The PDK used here is IHP SG13G2 with a modified .lib file: the timing, capacitance and power values were changed, while the .lef, .gds and wire RC files are unchanged. All results below are for the modified .lib, and differ from what the original PDK gives.

[config.mk]
export PLATFORM = ihp-sg13g2
export DESIGN_NAME = hazard_ctrl
export DESIGN_NICKNAME = d
export VERILOG_FILES = /design/src/rtl/hazard_ctrl_pkg.sv /design/src/rtl/hazard_lu_detect.sv /design/src/rtl/hazard_ctrl.sv
export SDC_FILE = /design/constraint.sdc
export NUM_CORES = 1
export LEC_CHECK = 0
export ABC_AREA = 1
export BUFFER_PORTS_ARGS = -buffer_cell sg13g2_buf_1
export CAP_MARGIN = 30
export CORE_AREA = 22 22 85 88
export CTS_BUF_LIST = sg13g2_buf_8
export CTS_CLUSTER_SIZE = 6
export DETAILED_ROUTE_END_ITERATION = 6
export DIE_AREA = 0 0 107 110
export GPL_TIMING_DRIVEN = 0
export LIB_FILES = /design/modified/sg13g2_stdcell_typ_1p20V_25C.lib
export SETUP_SLACK_MARGIN = 0.2
export SYNTH_ARGS = -nofsm -noshare
export SYNTH_HDL_FRONTEND = slang
export SYNTH_SLANG_ARGS = --single-unit
[constraint.sdc]
create_clock -name i_clk -period 1.39 [get_ports i_clk]
set_clock_uncertainty 0.15 [all_clocks]
set_input_delay 0.0695 -clock i_clk [delete_from_list [all_inputs] [get_ports i_clk]]
set_output_delay 0.0695 -clock i_clk [all_outputs]
set_load 0.05 [all_outputs]
[src/rtl/hazard_ctrl_pkg.sv]
// Shared hazard-control definitions: ISA widths, the load opcode and FSM state encodings.
// Both HAZARD_HEADER_VH and this package are consumed by hazard_ctrl and hazard_lu_detect.
`ifndef HAZARD_HEADER_VH
`define HAZARD_HEADER_VH
`define XLEN        32
`define XADDR       5
`define OPLEN       7
`define L_OP        7'b0000011
`define ST_RUN      1'b0
`define ST_MEM_WAIT 1'b1
`endif

package hazard_ctrl_pkg;

    typedef enum logic {
        RUN      = `ST_RUN,
        MEM_WAIT = `ST_MEM_WAIT
    } state_e;

endpackage

[src/rtl/hazard_lu_detect.sv]
// Combinational load-use detector: the EX-stage load writes a register that ID reads.
// A destination of x0 never matches, so x0 sources cannot raise a hazard.
module hazard_lu_detect
    import hazard_ctrl_pkg::*;
(
    input  logic [`XADDR-1:0] rs1_addr,
    input  logic [`XADDR-1:0] rs2_addr,
    input  logic              rs1_used,
    input  logic              rs2_used,
    input  logic [`OPLEN-1:0] opcode,
    input  logic [`XADDR-1:0] rd_addr,
    output logic              load_use
);

    logic is_load;
    logic rd_nonzero;
    logic rs1_hit;
    logic rs2_hit;

    assign is_load    = (opcode == `L_OP);
    assign rd_nonzero = (rd_addr != '0);
    assign rs1_hit    = rs1_used && (rs1_addr == rd_addr);
    assign rs2_hit    = rs2_used && (rs2_addr == rd_addr);
    assign load_use   = is_load && rd_nonzero && (rs1_hit || rs2_hit);

endmodule

[src/rtl/hazard_ctrl.sv]
// Pipeline hazard controller: memory-wait FSM plus branch and load-use stall/flush generation.
// Optional HAZARD_STALL_CNT_EN adds a saturating 32-bit count of IF-stall cycles on o_stall_cnt.
module hazard_ctrl
    import hazard_ctrl_pkg::*;
(
    input  logic              i_clk,
    input  logic              i_rst_n,
    input  logic [`XADDR-1:0] i_rs1_addr_id,
    input  logic [`XADDR-1:0] i_rs2_addr_id,
    input  logic              i_rs1_used_id,
    input  logic              i_rs2_used_id,
    input  logic [`OPLEN-1:0] i_opcode_ex,
    input  logic [`XADDR-1:0] i_rd_addr_ex,
    input  logic              i_branch_taken_ex,
    input  logic              i_mem_req_valid,
    input  logic              i_mem_req_complete,
    output logic              o_stall_if,
    output logic              o_stall_id,
    output logic              o_stall_ex,
    output logic              o_stall_mem,
    output logic              o_flush_id,
    output logic              o_bubble_ex,
    output logic              o_mem_wait
`ifdef HAZARD_STALL_CNT_EN
    ,
    output logic [`XLEN-1:0]  o_stall_cnt
`endif
);

    state_e state_q;
    state_e state_d;
    logic   mem_stall;
    logic   load_use;

    hazard_lu_detect u_lu_detect (
        .rs1_addr (i_rs1_addr_id),
        .rs2_addr (i_rs2_addr_id),
        .rs1_used (i_rs1_used_id),
        .rs2_used (i_rs2_used_id),
        .opcode   (i_opcode_ex),
        .rd_addr  (i_rd_addr_ex),
        .load_use (load_use)
    );

    always_ff @(posedge i_clk or negedge i_rst_n) begin
        if (!i_rst_n) begin
            state_q <= RUN;
        end else begin
            state_q <= state_d;
        end
    end

    // Outputs are gated by reset so they drop the instant reset asserts, whatever the inputs.
    always_comb begin
        state_d     = state_q;
        mem_stall   = 1'b0;
        o_stall_if  = 1'b0;
        o_stall_id  = 1'b0;
        o_stall_ex  = 1'b0;
        o_stall_mem = 1'b0;
        o_flush_id  = 1'b0;
        o_bubble_ex = 1'b0;
        o_mem_wait  = 1'b0;

        case (state_q)
            RUN: begin
                mem_stall = i_mem_req_valid && !i_mem_req_complete;
                if (mem_stall) state_d = MEM_WAIT;
            end
            MEM_WAIT: begin
                mem_stall = !i_mem_req_complete;
                if (i_mem_req_complete) state_d = RUN;
            end
            default: state_d = RUN;
        endcase

        if (i_rst_n) begin
            o_mem_wait = (state_q == MEM_WAIT);
            // EX is frozen during a memory stall, so a held-off branch or load-use
            // is simply re-evaluated once the stall releases.
            if (mem_stall) begin
                o_stall_if  = 1'b1;
                o_stall_id  = 1'b1;
                o_stall_ex  = 1'b1;
                o_stall_mem = 1'b1;
            end else if (i_branch_taken_ex) begin
                o_flush_id  = 1'b1;
                o_bubble_ex = 1'b1;
            end else if (load_use) begin
                o_stall_if  = 1'b1;
                o_stall_id  = 1'b1;
                o_bubble_ex = 1'b1;
            end
        end
    end

`ifdef HAZARD_STALL_CNT_EN
    logic [`XLEN-1:0] stall_cnt_q;

    always_ff @(posedge i_clk or negedge i_rst_n) begin
        if (!i_rst_n) begin
            stall_cnt_q <= '0;
        end else if (o_stall_if && (stall_cnt_q != '1)) begin
            stall_cnt_q <= stall_cnt_q + 1'b1;
        end
    end

    assign o_stall_cnt = stall_cnt_q;
`endif

endmodule

[ihp-sg13g2_excerpts/config.mk]
# From ihp-sg13g2/config.mk (excerpt)
# The design's config.mk overrides what is set with ?=.
export DONT_USE_CELLS += \
sg13g2_lgcp_1 \
sg13g2_sighold \
sg13g2_slgcp_1 \
sg13g2_dfrbp_2
export IO_PLACER_V ?= Metal2
export IO_PLACER_H ?= Metal3
export CORE_MARGIN ?= 17.5
export PLACE_DENSITY ?= 0.65
export MIN_ROUTING_LAYER    ?= Metal2
export MAX_ROUTING_LAYER    ?= Metal5
[ihp-sg13g2_excerpts/tech.lef]
# From ihp-sg13g2/lef/sg13g2_tech.lef (excerpt)
LAYER Metal2
  TYPE ROUTING ;
  DIRECTION VERTICAL ;
  PITCH 0.48 ;
  WIDTH 0.20 ;
END Metal2
LAYER Metal3
  TYPE ROUTING ;
  DIRECTION HORIZONTAL ;
  PITCH 0.42 ;
  WIDTH 0.20 ;
END Metal3
LAYER Metal4
  TYPE ROUTING ;
  DIRECTION VERTICAL ;
  PITCH 0.48 ;
  WIDTH 0.20 ;
END Metal4
LAYER Metal5
  TYPE ROUTING ;
  DIRECTION HORIZONTAL ;
  PITCH 0.42 ;
  WIDTH 0.20 ;
END Metal5
# From ihp-sg13g2/lef/sg13g2_stdcell.lef (excerpt)
SITE CoreSite
  CLASS CORE ;
  SIZE 0.48 BY 3.78 ;
END CoreSite
[ihp-sg13g2_excerpts/setRC.tcl]
# From ihp-sg13g2/setRC.tcl (excerpt)
# kohm/um and pF/um, for estimates until the routed wires are extracted.
set_layer_rc -layer Metal2 -resistance 2.53519E-03 -capacitance 1.69121E-04
set_layer_rc -layer Metal3 -resistance 1.54329E-03 -capacitance 1.82832E-04
set_layer_rc -layer Metal4 -resistance 6.31424E-04 -capacitance 1.66454E-04
set_layer_rc -layer Metal5 -resistance 6.84051E-04 -capacitance 8.57431E-05
set_wire_rc -signal -resistance 2.07259E-03 -capacitance 1.73072E-04
set_wire_rc -clock -resistance 2.48603E-03 -capacitance 1.44812E-04
[ihp-sg13g2_excerpts/modified/cells.lib]
/* modified .lib: these are not the original PDK's values */
/* Excerpt of the modified library that the flow read. Cells: for some kinds of gate, the type with
   the most total area after synthesis of run 1. Some cells of the worst setup path after synthesis
   of run 1 are included. Some of that path's arcs have their delay table, with only the index
   points near the path's slews and loads. The other tables are samples, cut to their first index
   points. Everything else is left out. */
/* /design/modified/sg13g2_stdcell_typ_1p20V_25C.lib (modified) */
library (sg13g2_stdcell_typ_1p20V_25C) {
  delay_model : table_lookup;
  capacitive_load_unit (1,pf);
  leakage_power_unit : "1pW";
  time_unit : "1ns";
  voltage_unit : "1V";
  nom_voltage : 1.2;
  power_lut_template (POWER_7x7ds1) {
    variable_1 : input_transition_time;
    variable_2 : total_output_net_capacitance;
  }
  lu_table_template (TIMING_DELAY_7x7ds1) {
    variable_1 : input_net_transition;
    variable_2 : total_output_net_capacitance;
  }
  power_lut_template (passive_POWER_7x1ds1) {
    variable_1 : input_transition_time;
  }
  cell (sg13g2_a21oi_2) {
    area : 14.5152;
    cell_leakage_power : 235.814;
    pin (Y) {
      direction : "output";
      function : "!((A1*A2)+B1)";
      timing () {
        related_pin : "A1";
        timing_sense : negative_unate;
        timing_type : combinational;
        cell_rise (TIMING_DELAY_7x7ds1) {
          index_1 ("0.0186, 0.0966, 0.174");
          index_2 ("0.001, 0.0468, 0.078");
          values ( \
            "0.0614724, 0.257069, 0.387363", \
            "0.096909, 0.303686, 0.434642", \
            "0.115545, 0.34275, 0.475354" \
          );
        }
      }
    }
    pin (A1) {
      direction : "input";
      capacitance : 0.00755695;
      rise_capacitance : 0.00748554;
      fall_capacitance : 0.00762835;
    }
    pin (A2) {
      direction : "input";
      capacitance : 0.00790436;
      rise_capacitance : 0.00802277;
      fall_capacitance : 0.00778596;
    }
    pin (B1) {
      direction : "input";
      capacitance : 0.00733214;
      rise_capacitance : 0.00751615;
      fall_capacitance : 0.00714813;
    }
  }
  cell (sg13g2_buf_1) {
    area : 7.2576;
    cell_leakage_power : 168.785;
    pin (X) {
      direction : "output";
      function : "A";
      timing () {
        related_pin : "A";
        timing_sense : positive_unate;
        timing_type : combinational;
        cell_rise (TIMING_DELAY_7x7ds1) {
          index_1 ("0.0966, 0.174, 0.3294");
          index_2 ("0.0234, 0.039, 0.0648, 0.108");
          values ( \
            "0.147736, 0.190946, 0.262043, 0.381174", \
            "0.169071, 0.2122, 0.283416, 0.402387", \
            "0.200677, 0.243724, 0.314619, 0.433451" \
          );
        }
      }
    }
    pin (A) {
      direction : "input";
      capacitance : 0.00314611;
      rise_capacitance : 0.00318689;
      fall_capacitance : 0.00310533;
    }
  }
  cell (sg13g2_dfrbpq_1) {
    area : 48.9888;
    cell_leakage_power : 663.671;
    pin (Q) {
      direction : "output";
      function : "IQ";
      timing () {
        related_pin : "CLK";
        timing_sense : non_unate;
        timing_type : rising_edge;
        cell_rise (TIMING_DELAY_7x7ds1) {
          index_1 ("0.0186, 0.0966, 0.174");
          index_2 ("0.001, 0.0234, 0.039");
          values ( \
            "0.161001, 0.228203, 0.272818", \
            "0.199699, 0.267493, 0.312228", \
            "0.226139, 0.293807, 0.338531" \
          );
        }
      }
    }
    pin (CLK) {
      direction : "input";
      capacitance : 0.00321283;
      rise_capacitance : 0.00344445;
      fall_capacitance : 0.00294261;
      internal_power () {
        rise_power (passive_POWER_7x1ds1) {
          index_1 ("0.0186, 0.0966");
          values ( \
            "0.0082851, 0.00799537" \
          );
        }
      }
    }
    pin (D) {
      direction : "input";
      capacitance : 0.00164676;
      rise_capacitance : 0.00163505;
      fall_capacitance : 0.00165848;
    }
    pin (RESET_B) {
      direction : "input";
      capacitance : 0.00590053;
      rise_capacitance : 0.00591204;
      fall_capacitance : 0.00589092;
    }
    ff (IQ,IQN) {
      clear : "RESET_B'";
      clocked_on : "CLK";
      next_state : "D";
    }
  }
  cell (sg13g2_inv_1) {
    area : 5.4432;
    cell_leakage_power : 73.0837;
    pin (Y) {
      direction : "output";
      function : "!(A)";
      timing () {
        related_pin : "A";
        timing_sense : negative_unate;
        timing_type : combinational;
        cell_rise (TIMING_DELAY_7x7ds1) {
          index_1 ("0.0186, 0.0966, 0.174");
          index_2 ("0.039, 0.0648");
          values ( \
            "0.138388, 0.215476", \
            "0.186129, 0.263467", \
            "0.228136, 0.308829" \
          );
        }
        cell_fall (TIMING_DELAY_7x7ds1) {
          index_1 ("0.0186, 0.0966, 0.174, 0.3294, 0.6408, 1.263");
          index_2 ("0.001, 0.0234");
          values ( \
            "0.0214745, 0.0779201", \
            "0.0428589, 0.127278", \
            "0.0544393, 0.164047", \
            "0.0690855, 0.219067", \
            "0.0891716, 0.300339", \
            "0.115474, 0.413029" \
          );
        }
      }
      internal_power () {
        related_pin : "A";
        rise_power (POWER_7x7ds1) {
          index_1 ("0.0186, 0.0966, 0.174");
          index_2 ("0.001, 0.0234, 0.039");
          values ( \
            "0.00142727, 0.00183538, 0.00182977", \
            "0.00142684, 0.0016082, 0.00168026", \
            "0.00159932, 0.00155584, 0.00159937" \
          );
        }
      }
    }
    pin (A) {
      direction : "input";
      capacitance : 0.00418648;
      rise_capacitance : 0.00426203;
      fall_capacitance : 0.00411094;
    }
  }
  cell (sg13g2_nand2_2) {
    area : 10.8864;
    cell_leakage_power : 271.406;
    pin (Y) {
      direction : "output";
      function : "!(A*B)";
      timing () {
        related_pin : "A";
        timing_sense : negative_unate;
        timing_type : combinational;
        cell_rise (TIMING_DELAY_7x7ds1) {
          index_1 ("0.0186, 0.0966, 0.174");
          index_2 ("0.001, 0.0468, 0.078");
          values ( \
            "0.0290316, 0.123104, 0.184694", \
            "0.0553401, 0.18368, 0.247407", \
            "0.0680518, 0.231407, 0.302677" \
          );
        }
      }
    }
    pin (A) {
      direction : "input";
      capacitance : 0.00648628;
      rise_capacitance : 0.0065937;
      fall_capacitance : 0.00637887;
    }
    pin (B) {
      direction : "input";
      capacitance : 0.00662723;
      rise_capacitance : 0.00690468;
      fall_capacitance : 0.00634978;
    }
  }
  cell (sg13g2_nor2_1) {
    area : 7.2576;
    cell_leakage_power : 150.921;
    pin (Y) {
      direction : "output";
      function : "!(A+B)";
      timing () {
        related_pin : "B";
        timing_sense : negative_unate;
        timing_type : combinational;
        cell_rise (TIMING_DELAY_7x7ds1) {
          index_1 ("0.0186, 0.0966");
          index_2 ("0.039, 0.0648, 0.108");
          values ( \
            "0.22186, 0.349317, 0.562817", \
            "0.252308, 0.380256, 0.594115" \
          );
        }
      }
      internal_power () {
        related_pin : "B";
        rise_power (POWER_7x7ds1) {
          index_1 ("0.0186, 0.0966");
          index_2 ("0.001, 0.0234");
          values ( \
            "0.00244761, 0.00290542", \
            "0.00235621, 0.00262787" \
          );
        }
      }
    }
    pin (A) {
      direction : "input";
      capacitance : 0.00343597;
      rise_capacitance : 0.00340376;
      fall_capacitance : 0.00346817;
    }
    pin (B) {
      direction : "input";
      capacitance : 0.00329854;
      rise_capacitance : 0.00338183;
      fall_capacitance : 0.00321523;
    }
  }
}
Results with the modified .lib:
After elaboration in Yosys (flattened, before gate mapping)
Index checks and enable logic that the tools add are counted.
{"block": "totals", "reg_bits": 1, "inputBits": 29, "out_inout_bits": 7}
{"block": "op_classes", "eq_ne": 3, "n_mux": 17, "bitwise_logic": 1, "n_reduce_logical": 8}
{"op": "$mux 1", "n": 15}
{"op": "$eq 5x5->1", "n": 2}
{"op": "$eq 7x2->1 const B", "n": 1}
{"op": "$logic_and 1x1->1", "n": 5}
{"op": "$reduce_bool 5->1", "n": 1}
{"op": "$pmux 1 s2", "n": 2}
{"op": "$logic_not 1->1", "n": 1}
{"op": "$logic_or 1x1->1", "n": 1}
{"op": "$not 1->1", "n": 1}

Logic depth before layout (Yosys ltp)
Gate-level depths: netlist of run 1.
{"block": "logic_depth", "ltp_word": 8, "ltp_mapped": 11, "ltp_nobuf": 10}

By module
From an unflattened synthesis of run 1, not the netlist that was laid out.
{"block": "unflattened", "cells_unflattened": 69, "hier_area_um2": 682.2}
{"mod": "hazard_lu_detect", "n_inst": 1, "cells_each": 53, "area_each_um2": 500.8, "seq_area_each_um2": 0.0}
{"mod": "hazard_ctrl", "n_inst": 1, "cells_each": 16, "area_each_um2": 181.4, "seq_area_each_um2": 49.0}

Worst setup path after synthesis of run 1
OpenSTA, ideal clock, no wires.
{"block": "synth_timing", "kind": "register to output", "start": "reg state_q", "end": "out o_stall_if", "arrival_time_ns": 1.288, "required_time_ns": 1.171, "slack_ns": -0.117, "stages_incl_launch_ff": 9, "path_buffers": 1, "cell_sequence": "dfrbpq_1 inv_2 a21oi_2 inv_1 nor2_1 inv_1 nor2b_1 inv_1 buf_1"}
{"block": "synth_between", "elab_chain_cells": 4}
{"item": "start: declaration", "line_no": "hazard_ctrl.sv:30", "rtl": "state_e state_q;"}
{"item": "start signal: assignment", "line_no": "hazard_ctrl.sv:49", "rtl": "state_q <= state_d;"}
{"item": "$not 1->1", "line_no": "hazard_ctrl.sv:65", "rtl": "case (state_q)"}
{"item": "$pmux 1 s2 *", "line_no": "hazard_ctrl.sv:65"}
{"item": "via mem_stall", "line_no": "hazard_ctrl.sv:32", "rtl": "logic mem_stall;"}
{"item": "$mux 1 * (2 in a row)"}
{"item": "end: declaration", "line_no": "hazard_ctrl.sv:17", "rtl": "output logic o_stall_if,"}
The timed path passes the listed nets; every way through them passes the cells marked *.

Final worst setup path of run 1
{"block": "layout_timing", "start": "in i_rd_addr_ex[0]", "end": "out o_stall_if"}
{"block": "layout_between", "elab_chain_cells": 8, "elab_cells_between_ends": 12, "classes_between": "eq/ne: 2; mux: 4; reduce/logical: 6"}
{"item": "start: declaration", "line_no": "hazard_ctrl.sv:13", "rtl": "input logic [`XADDR-1:0] i_rd_addr_ex,"}
{"item": "$eq 5x5->1 (on tied branches)", "line_no": "hazard_lu_detect.sv:22, hazard_lu_detect.sv:23"}
{"item": "$logic_and 1x1->1 (on tied branches)", "line_no": "hazard_lu_detect.sv:22, hazard_lu_detect.sv:23"}
{"item": "$logic_or 1x1->1", "line_no": "hazard_lu_detect.sv:24", "rtl": "assign load_use = is_load && rd_nonzero && (rs1_hit || rs2_hit);"}
{"item": "$logic_and 1x1->1 *", "line_no": "hazard_lu_detect.sv:24"}
{"item": "$mux 1 *", "line_no": "hazard_ctrl.sv:89", "rtl": "end else if (load_use) begin"}
{"item": "$mux 1 *", "line_no": "hazard_ctrl.sv:86", "rtl": "end else if (i_branch_taken_ex) begin"}
{"item": "$mux 1 *", "line_no": "hazard_ctrl.sv:81", "rtl": "if (mem_stall) begin"}
{"item": "$mux 1 *", "line_no": "hazard_ctrl.sv:77", "rtl": "if (i_rst_n) begin"}
Mark *: on every way between the ends. The rest lies on a longest branch, timed or not.

Cells and area after synthesis of run 1, for the excerpt's cell types
{"cell": "nor2_1", "n": 22, "area_um2": 159.7}
{"cell": "dfrbpq_1", "n": 1, "area_um2": 49.0}
{"cell": "inv_1", "n": 8, "area_um2": 43.5}
{"cell": "nand2_2", "n": 3, "area_um2": 32.7}
{"cell": "a21oi_2", "n": 1, "area_um2": 14.5}
{"cell": "buf_1", "n": 2, "area_um2": 14.5}
{"cell": "types not in the excerpt (9)", "n": 39, "area_um2": 402.8}
{"cell": "total", "n": 76, "area_um2": 716.7}

Cell delays on the worst setup path before layout of run 1
OpenSTA, ideal clock, no wires.
{"block": "synth_path_start", "kind": "register to output", "launch_clk_at_ns": 0.0000}
{"cell": "dfrbpq_1", "arc": "CLK to Q", "edge_in_out": "rise to rise", "in_slew_ns": 0.0000, "fanout": 1, "output_load_pF": 0.0084, "arc_delay_ns": 0.1740}
{"cell": "inv_2", "arc": "A to Y", "edge_in_out": "rise to fall", "in_slew_ns": 0.0471, "fanout": 2, "output_load_pF": 0.0108, "arc_delay_ns": 0.0404}
{"cell": "a21oi_2", "arc": "A1 to Y", "edge_in_out": "fall to rise", "in_slew_ns": 0.0296, "fanout": 3, "output_load_pF": 0.0093, "arc_delay_ns": 0.1021}
{"cell": "inv_1", "arc": "A to Y", "edge_in_out": "rise to fall", "in_slew_ns": 0.0919, "fanout": 1, "output_load_pF": 0.0032, "arc_delay_ns": 0.0498}
{"cell": "nor2_1", "arc": "B to Y", "edge_in_out": "fall to rise", "in_slew_ns": 0.0330, "fanout": 3, "output_load_pF": 0.0574, "arc_delay_ns": 0.3187}
{"cell": "inv_1", "arc": "A to Y", "edge_in_out": "rise to fall", "in_slew_ns": 0.4134, "fanout": 1, "output_load_pF": 0.0025, "arc_delay_ns": 0.0858}
{"cell": "nor2b_1", "arc": "B_N to Y", "edge_in_out": "fall to fall", "in_slew_ns": 0.0727, "fanout": 1, "output_load_pF": 0.0041, "arc_delay_ns": 0.0772}
{"cell": "inv_1", "arc": "A to Y", "edge_in_out": "fall to rise", "in_slew_ns": 0.0245, "fanout": 2, "output_load_pF": 0.0532, "arc_delay_ns": 0.1844}
{"cell": "buf_1", "arc": "A to X", "edge_in_out": "rise to rise", "in_slew_ns": 0.2383, "fanout": 1, "output_load_pF": 0.0500, "arc_delay_ns": 0.2556}
{"block": "synth_capture", "arrival_time_ns": 1.2879, "required_time_ns": 1.1705, "slack_ns": -0.1174}

Results with the modified .lib:
==> results of run 1 <==
[worst max-delay path, stage by stage]
cell     delay, ns
buf_1         0.12
inv_2         0.06
nor2b_2       0.04
nor2_1        0.04
nor2_2        0.05
nand2_2       0.06
nor2_1        0.08
nor2_2        0.05
nor3_2        0.06
nor2b_1       0.05
inv_2         0.05
buf_8         0.07
buf_2         0.13
[layout by cell type (no fill, tap or decap), drive strengths merged]
| master | count |
|---|---|
| a21oi | 1 |
| buf | 37 |
| dfrbpq | 1 |
| inv | 16 |
| nand2 | 6 |
| nand3 | 1 |
| nor2 | 30 |
| nor2b | 13 |
| nor3 | 6 |
[cells by family after synthesis]
group	synth area share (%)
compound gates	2.03
simple gates	73.4
flops	6.84
buf+inv	17.7
[cells in the mapped netlist, drive strengths merged]
cell type   n
dfrbpq      1
nor2b      13
nor2       30
nor3        6
nand2       6
a21oi       1
inv        16
nand3       1
buf         2
[power groups by stage]
stage	Clock, mW	Combinational (mW)	Sequential [mW]
2_1_floorplan	0	0.0711	0.0313
3_3_place_gp	0	0.111	0.0314
3_5_place_dp	0	0.112	0.0314
4_1_cts	0	0.113	0.0314
5_1_grt	0	0.124	0.0315
[per-layer routing]
metal	vias to the layer above	part of all wire, %
Metal5	-	0
Metal4	0	0
Metal3	0	37
Metal2	153	63
Metal1	293	-
[cell type report]
type	instances	area, um2	area share [%]
timing repair buffer	35	261	26.1
buffer	2	30.8	3.09
inverter	16	114	11.4
multi-input combinational	57	544	54.4
sequential	1	49.0	4.90
[timing repair]
item | CTS | global route
hold buffers | 0 | 0
endpoints found under the setup margin | 1 | 3
gates resized for setup | 1 | 3
gates cloned | 0 | 0
[final timing paths]
path,from,endpoint,cells past startpoint
max in group asynchronous,i_rst_n,state_q$_DFF_PN0_,1
min,i_mem_req_complete,state_q$_DFF_PN0_,2
max,i_rd_addr_ex[0],o_stall_if,13
max reg2reg,state_q$_DFF_PN0_,state_q$_DFF_PN0_,2
min in group asynchronous,i_rst_n,state_q$_DFF_PN0_,1
min reg2reg,state_q$_DFF_PN0_,state_q$_DFF_PN0_,2
[through the flow]
step	hold WS (ns)	setup slack (ns)
6_report	0.0859	0.251
5_1_grt	0.101	0.145
4_1_cts	0.0879	0.202
3_5_place_dp	0.0879	0.145
3_3_place_gp	0.0876	0.148
2_1_floorplan	-0.00533	0.213
==> results.cfg, run 1 <==
[synth]
netlist_area_um2 = 717
synth.largest_area_cell = nor2_1
synth.avg_cell_area_um2 = 9.43
synth_cells = 76
yosysWarnings = 1
synth.net_count = 105
yosysTopAreaCellShare_pct = 22.3
yosysSeqAreaShare_pct = 6.84
synth-seq-cells = 1
synth.distinct_cells = 15
synthTopCellsByArea = nor2_1, nor2b_1, nor2_2

[final_layout]
num_antenna_cells = 0
largest_reg_flops = 1
finalNetCount = 142
final_cells = 111
drive_above_1_share_pct = 30.6
design_area_um2 = 1000
top_register = state_q
syn2layout_area_growth_pct = 39.5
largest_registers = state_q: 1 flops
fin_util_pct = 24.7
num-fill-cells = 318

[cts]
clk_latency_ns = 0
clkSlewWorstSetupHoldPaths_ns = 0
cts_setup_buffers = 0

[global_route]
antenna_found_initial = 0
grt_max_degree = 5
grt_overflow = 0
grt_pass1_vias = 500
grt_use_metal2_pct = 6.41
grt_use_metal3_pct = 3.28
grt-busiest-layer = Metal2
grt_first_pass_wirelength_um = 3040
grt_use_total_pct = 2.34
use_metal4_pct = 0

[placed_design]
placed_cell_area_um2 = 992
routabilityCongestion = 0.493
hpwl_um = 1890
placedCellCount = 111
numPortBuffers = 35

[sta]
timing.final.crit_share_pct = 82.0
finalHoldViolCount = 0
slew_viol_final = 0
rsz0062_at_grt = true
slew_headroom_pct = 91.2
tightest_slew_ns = 0.221
fmax_mhz = 878
min_period_ns = 1.14
drv_fanout = 0
tns_ns = 0
setup-violations-final = 0

[floorplan]
design.die.area_um2 = 11800
fp.coreArea_um2 = 4040
well_tap_count = 0
rows = 17
ios = 36
dieHeight_um = 110
die_w_um = 107
start_util_pct = 17.7

[power_and_ir_drop]
comb-power_uw = 112
combPwrFrac_pct = 78.0
power_density_nw_per_um2 = 144
p_int_uw = 79.0
vdd_drop_max_v = 0.000780
seq_cell_power_uw = 31.4
switching_share_pct = 45.0
leakage_nw = 288
p_switching_uw = 64.9
totalPowerFinal_uw = 144
p_seq_share_pct = 21.8
power_leader = combinational cells

[drt]
drcViolationCount = 0
ant_nets = 0
vias_per_cell = 4.02
wl_metal4_um = 0
wire_per_inst_um = 17.7
vias = 446
metal2_length_um = 1240
drt_iter0_drc = 19
finalWirelength_um = 1970
drt_first_pass_iters = 3
metal3_length_um = 731

[worst_setup_path]
r2r_slack_ns = 0.76
cp.required_ns = 1.17
setup.worst_path.class = primary input to output port
crit_arrival_ns = 0.92
startpoint_type = primary input
endpoint_kind = output port
crit_fanout = 4

[worst_hold_path]
hold_path_class = primary input to flop

[outcome]
status = finished clean

[job]
timing.max_cap.violations = 0
No activity file was read; power rests on OpenSTA's default activity.
==> run 2, diff against run 1 <==
==> constraint.sdc (replaced) <==
create_clock -name i_clk -period 1.1 [get_ports i_clk]
set_clock_uncertainty 0.15 [all_clocks]
set_input_delay 0.055 -clock i_clk [delete_from_list [all_inputs] [get_ports i_clk]]
set_output_delay 0.055 -clock i_clk [all_outputs]
set_load 0.05 [all_outputs]
Results with the modified .lib:
==> run 2 against run 1 <==
Sequential cell count did not move. Global-route usage rose by 0.063 points. Final cell count rose by 1.8%. Critical path type unchanged.
==> results.cfg, run 2 (synthesized netlist as in run 1, its figures left out) <==
[floorplan]
die_w_um = 107
well_tap_count = 0
fp.coreArea_um2 = 4040
dieHeight_um = 110
start_util_pct = 17.7
rows = 17
design.die.area_um2 = 11800
ios = 36

[placed_design]
routabilityCongestion = 0.516
place_ws_ns = -0.123
numPortBuffers = 35
hpwl_um = 1910
placedCellCount = 111

[power_and_ir_drop]
combPwrFrac_pct = 84.1
p_switching_uw = 97.0
switching_share_pct = 38.6
p_int_uw = 154
seq_cell_power_uw = 39.6
p_seq_share_pct = 15.8
comb-power_uw = 211
power_density_nw_per_um2 = 188
power_leader = combinational cells
leakage_nw = 275
vdd_drop_max_v = 0.000622

[sta]
hold_slack_ns = 0.0774
slew_headroom_pct = 91.1
finalHoldViolCount = 0
setup-violations-final = 0
min_period_ns = 0.996
fmax_mhz = 1000
timing.final.crit_share_pct = 90.6
drv_fanout = 0
tns_ns = 0
slew_viol_final = 0
rsz0062_at_grt = true
tightest_slew_ns = 0.223
setup_ws_ns = 0.104

[worst_hold_path]
hold_path_class = primary input to flop

[global_route]
grt_overflow = 0
grt_max_degree = 5
grt_use_total_pct = 2.40
grt_first_pass_wirelength_um = 3130
antenna_found_initial = 0
grt_pass1_vias = 505

[drt]
drcViolationCount = 0
vias_per_cell = 4.10
wl_metal4_um = 0
metal3_length_um = 836
ant_nets = 0
drt_iter0_drc = 19
metal2_length_um = 1300
top_layer = Metal3
finalWirelength_um = 2130
drt_first_pass_iters = 2
wire_per_inst_um = 18.9
vias = 463

[cts]
hold_buffers = 0
clkSlewWorstSetupHoldPaths_ns = 0
clk_latency_ns = 0

[final_layout]
drive_above_1_share_pct = 61.1
syn2layout_area_growth_pct = 86.1
final_cell_mix = nor2_2, buf_1, buf_8
top_register = state_q
largest_reg_flops = 1
final_cells = 113
num_antenna_cells = 0
finalNetCount = 144
largest_registers = state_q: 1 flops

[worst_setup_path]
crit_arrival_ns = 0.79
crit_end = o_stall_if
r2r-start = state_q$_DFF_PN0_
path_cells = buf_8 -> inv_2 -> nor2_2 -> nor2b_1 -> nand2_2 -> nor3_2 -> nor2_2 -> nor3_2 -> nor2b_2 -> inv_4 -> buf_8 -> buf_16
cp.required_ns = 0.89
slowest_stage = nand2_2
timing.rr.end = state_q$_DFF_PN0_
crit_fanout = 2
setup.worst_path.class = primary input to output port
critPathBufInv = 5
worstRegToRegCells = 2
slowest_delay_ns = 0.09
cpLargestDelayFamily = simple AND/OR/NAND/NOR gates
crit_cells = 12
startpoint = i_rs2_addr_id[1]
endpoint_kind = output port
startpoint_type = primary input
r2r_slack_ns = 0.45

[outcome]
status = finished clean

[job]
timing.max_cap.violations = 0
-- run 2: final cells by class --
cell class,instances,area (um2)
fill,289,2710
multi-input combinational,57,617
timing repair buffer,37,508
inverter,16,127
sequential,1,49.0
buffer,2,32.7
-- run 2: through the flow --
step,total power [mW],utilization (%),cell area (um2)
after CTS,0.225,29.6,1200
after global routing,0.265,33.0,1330
after detailed placement,0.184,24.8,1000
after floorplan,0.132,-,749
after global placement,0.183,24.8,1000
final,0.251,33.0,1330
-- run 2: worst min-delay path by stage --
stage,cells after the start,end,from
2_1_floorplan,1,state_q$_DFF_PN0_,i_mem_req_complete
3_3_place_gp,2,state_q$_DFF_PN0_,i_mem_req_complete
3_5_place_dp,2,state_q$_DFF_PN0_,i_mem_req_complete
4_1_cts,2,state_q$_DFF_PN0_,i_mem_req_complete
5_1_grt,2,state_q$_DFF_PN0_,i_mem_req_complete
6_report,2,state_q$_DFF_PN0_,i_mem_req_complete
-- run 2: layer usage --
layer / vias to the layer above / GRT usage [%]
Metal3: 0 / 3.57
Metal5: - / 0
Metal1: 295 / -
Metal2: 168 / 6.33
Metal4: 0 / 0
-- run 2: repair_timing --
item,CTS,global route
setup endpoints to repair,6,6
setup buffers,0,2
pin swaps,13,14
resized for setup,35,26
-- run 2: power by group through the flow --
stage	registers (mW)	clock network (mW)	logic [mW]
floorplan	0.0396	0	0.0920
global placement	0.0396	0	0.143
detailed placement	0.0397	0	0.144
CTS	0.0397	0	0.185
global route	0.0397	0	0.226
==> run 3, diff against run 2 <==
--- a/config.mk
+++ b/config.mk
@@ -15,6 +15,7 @@
 export DIE_AREA = 0 0 107 110
 export GPL_TIMING_DRIVEN = 0
 export LIB_FILES = /design/modified/sg13g2_stdcell_typ_1p20V_25C.lib
+export PLACE_DENSITY = 0.44
 export SETUP_SLACK_MARGIN = 0.2
 export SYNTH_ARGS = -nofsm -noshare
 export SYNTH_HDL_FRONTEND = slang
Results with the modified .lib:
==> run 3 against run 2 <==
Maximum frequency fell by 1.6%. Sequential share of layout area fell by 0.10 points. Cell area rose by 2.9%. Sequential power barely moved. Combinational power rose by 5%. First-iteration DRC count fell by 21%. Via count rose by 3.9%. Critical path type unchanged. Largest cell class unchanged. Largest power group unchanged. Highest routed layer unchanged.
==> results.cfg, run 3 (synthesized netlist as in run 1, its figures left out) <==
[drt]
ant_nets = 0
drt_first_pass_iters = 3
wire_per_inst_um = 19.7
finalWirelength_um = 2210
drcViolationCount = 0
vias_per_cell = 4.29
drt_iter0_drc = 15
vias = 481

[final_layout]
final_common_cell = nor2_2
top_register = state_q
final_cell_mix = nor2_2, buf_1, buf_8
final_cells = 112
syn2layout_area_growth_pct = 91.4
drive_above_1_share_pct = 66.1
num_antenna_cells = 0
largest_reg_flops = 1
finalNetCount = 143
num-fill-cells = 291
largest_registers = state_q: 1 flops

[power_and_ir_drop]
power_density_nw_per_um2 = 191
switching_share_pct = 37.4
power_leader = combinational cells
combPwrFrac_pct = 84.8
p_seq_share_pct = 15.2
seq_cell_power_uw = 39.7
vdd_drop_max_v = 0.000760
comb-power_uw = 222
p_switching_uw = 98.0
leakage_nw = 272
totalPowerFinal_uw = 262
p_int_uw = 164

[global_route]
grt_max_degree = 5
grt_first_pass_wirelength_um = 3110
grt_use_total_pct = 2.36
antenna_found_initial = 0
grt_pass1_vias = 508
grt_overflow = 0
use_metal4_pct = 0
grt-busiest-layer = Metal2
grt_use_metal3_pct = 3.76
grt_use_metal2_pct = 5.92

[sta]
timing.final.crit_share_pct = 92.0
setup-violations-final = 0
slew_headroom_pct = 91.3
drv_fanout = 0
slew_viol_final = 0
finalHoldViolCount = 0
tightest_slew_ns = 0.218
fmax_mhz = 988
tns_ns = 0
rsz0062_at_grt = true
min_period_ns = 1.01

[worst_setup_path]
cp.required_ns = 0.89
crit_arrival_ns = 0.81
crit_fanout = 2
startpoint_type = primary input
endpoint_kind = output port
setup.worst_path.class = primary input to output port
r2r_slack_ns = 0.37

[floorplan]
dieHeight_um = 110
fp.coreArea_um2 = 4040
well_tap_count = 0
rows = 17
design.die.area_um2 = 11800
start_util_pct = 17.7
ios = 36
die_w_um = 107

[worst_hold_path]
hold_path_class = primary input to async pin

[cts]
clkSlewWorstSetupHoldPaths_ns = 0
clk_latency_ns = 0

[placed_design]
routabilityCongestion = 0.514
hpwl_um = 1900
numPortBuffers = 35
placedCellCount = 111

[job]
timing.max_cap.violations = 0

[outcome]
status = finished clean
-- run 3: power groups by stage --
stage	clock [mW]	sequential, mW	combinational (mW)
detailed placement	0	0.0397	0.144
floorplan	0	0.0396	0.0920
CTS	0	0.0397	0.166
global route	0	0.0397	0.236
global placement	0	0.0397	0.143
-- run 3: what timing repair did --
action / in CTS / in global routing
pin swaps: 6 / 19
gates resized for setup: 19 / 48
setup buffers: 0 / 1
setup endpoints to repair: 6 / 6
hold buffers: 0 / 0
-- run 3: layer usage --
| layer | share of wire [%] | routed length [um] |
|---|---|---|
| Metal2 | 58 | 1270 |
| Metal4 | 0 | 0 |
| Metal3 | 42 | 938 |
| Metal5 | 0 | 0 |
-- run 3: final timing paths --
path,end,start,depth (start not counted)
worst max-delay path,o_stall_if,i_rs2_addr_id[0],12
worst min-delay path,state_q$_DFF_PN0_,i_rst_n,1
worst max register to register,state_q$_DFF_PN0_,state_q$_DFF_PN0_,3
worst min register to register,state_q$_DFF_PN0_,state_q$_DFF_PN0_,3
max in group asynchronous,state_q$_DFF_PN0_,i_rst_n,1
min in group i_clk,state_q$_DFF_PN0_,i_mem_req_complete,3
-- run 3: critical path, cell delays in order --
cell and delay, ns:
buf_1 0.07, inv_2 0.04, nor2_2 0.03, nor2_2 0.05, nand2_2 0.08, nor3_2 0.10
nor2_2 0.06, nor3_2 0.09, nor2b_2 0.06, inv_4 0.04, buf_8 0.07, buf_16 0.07
-- run 3: cell type report --
class / instances / area (um2) / area share (%)
Multi-Input combinational cell: 57 / 621 / 45.2
Timing Repair Buffer: 36 / 543 / 39.6
Inverter: 16 / 127 / 9.26
Sequential cell: 1 / 49.0 / 3.57
Buffer: 2 / 32.7 / 2.38
-- run 3: per-stage QoR --
stage / hold WS (ns) / cell area (um2) / setup slack (ns) / util, %
6_report: 0.0930 / 1370 / 0.0875 / 33.9
5_1_grt: 0.0982 / 1370 / 0.0442 / 33.9
4_1_cts: 0.0717 / 1100 / 0.0418 / 27.2
3_5_place_dp: 0.0705 / 1000 / -0.120 / 24.8
3_3_place_gp: 0.0705 / 1000 / -0.111 / 24.8
2_1_floorplan: -0.0198 / 749 / -0.0193 / -
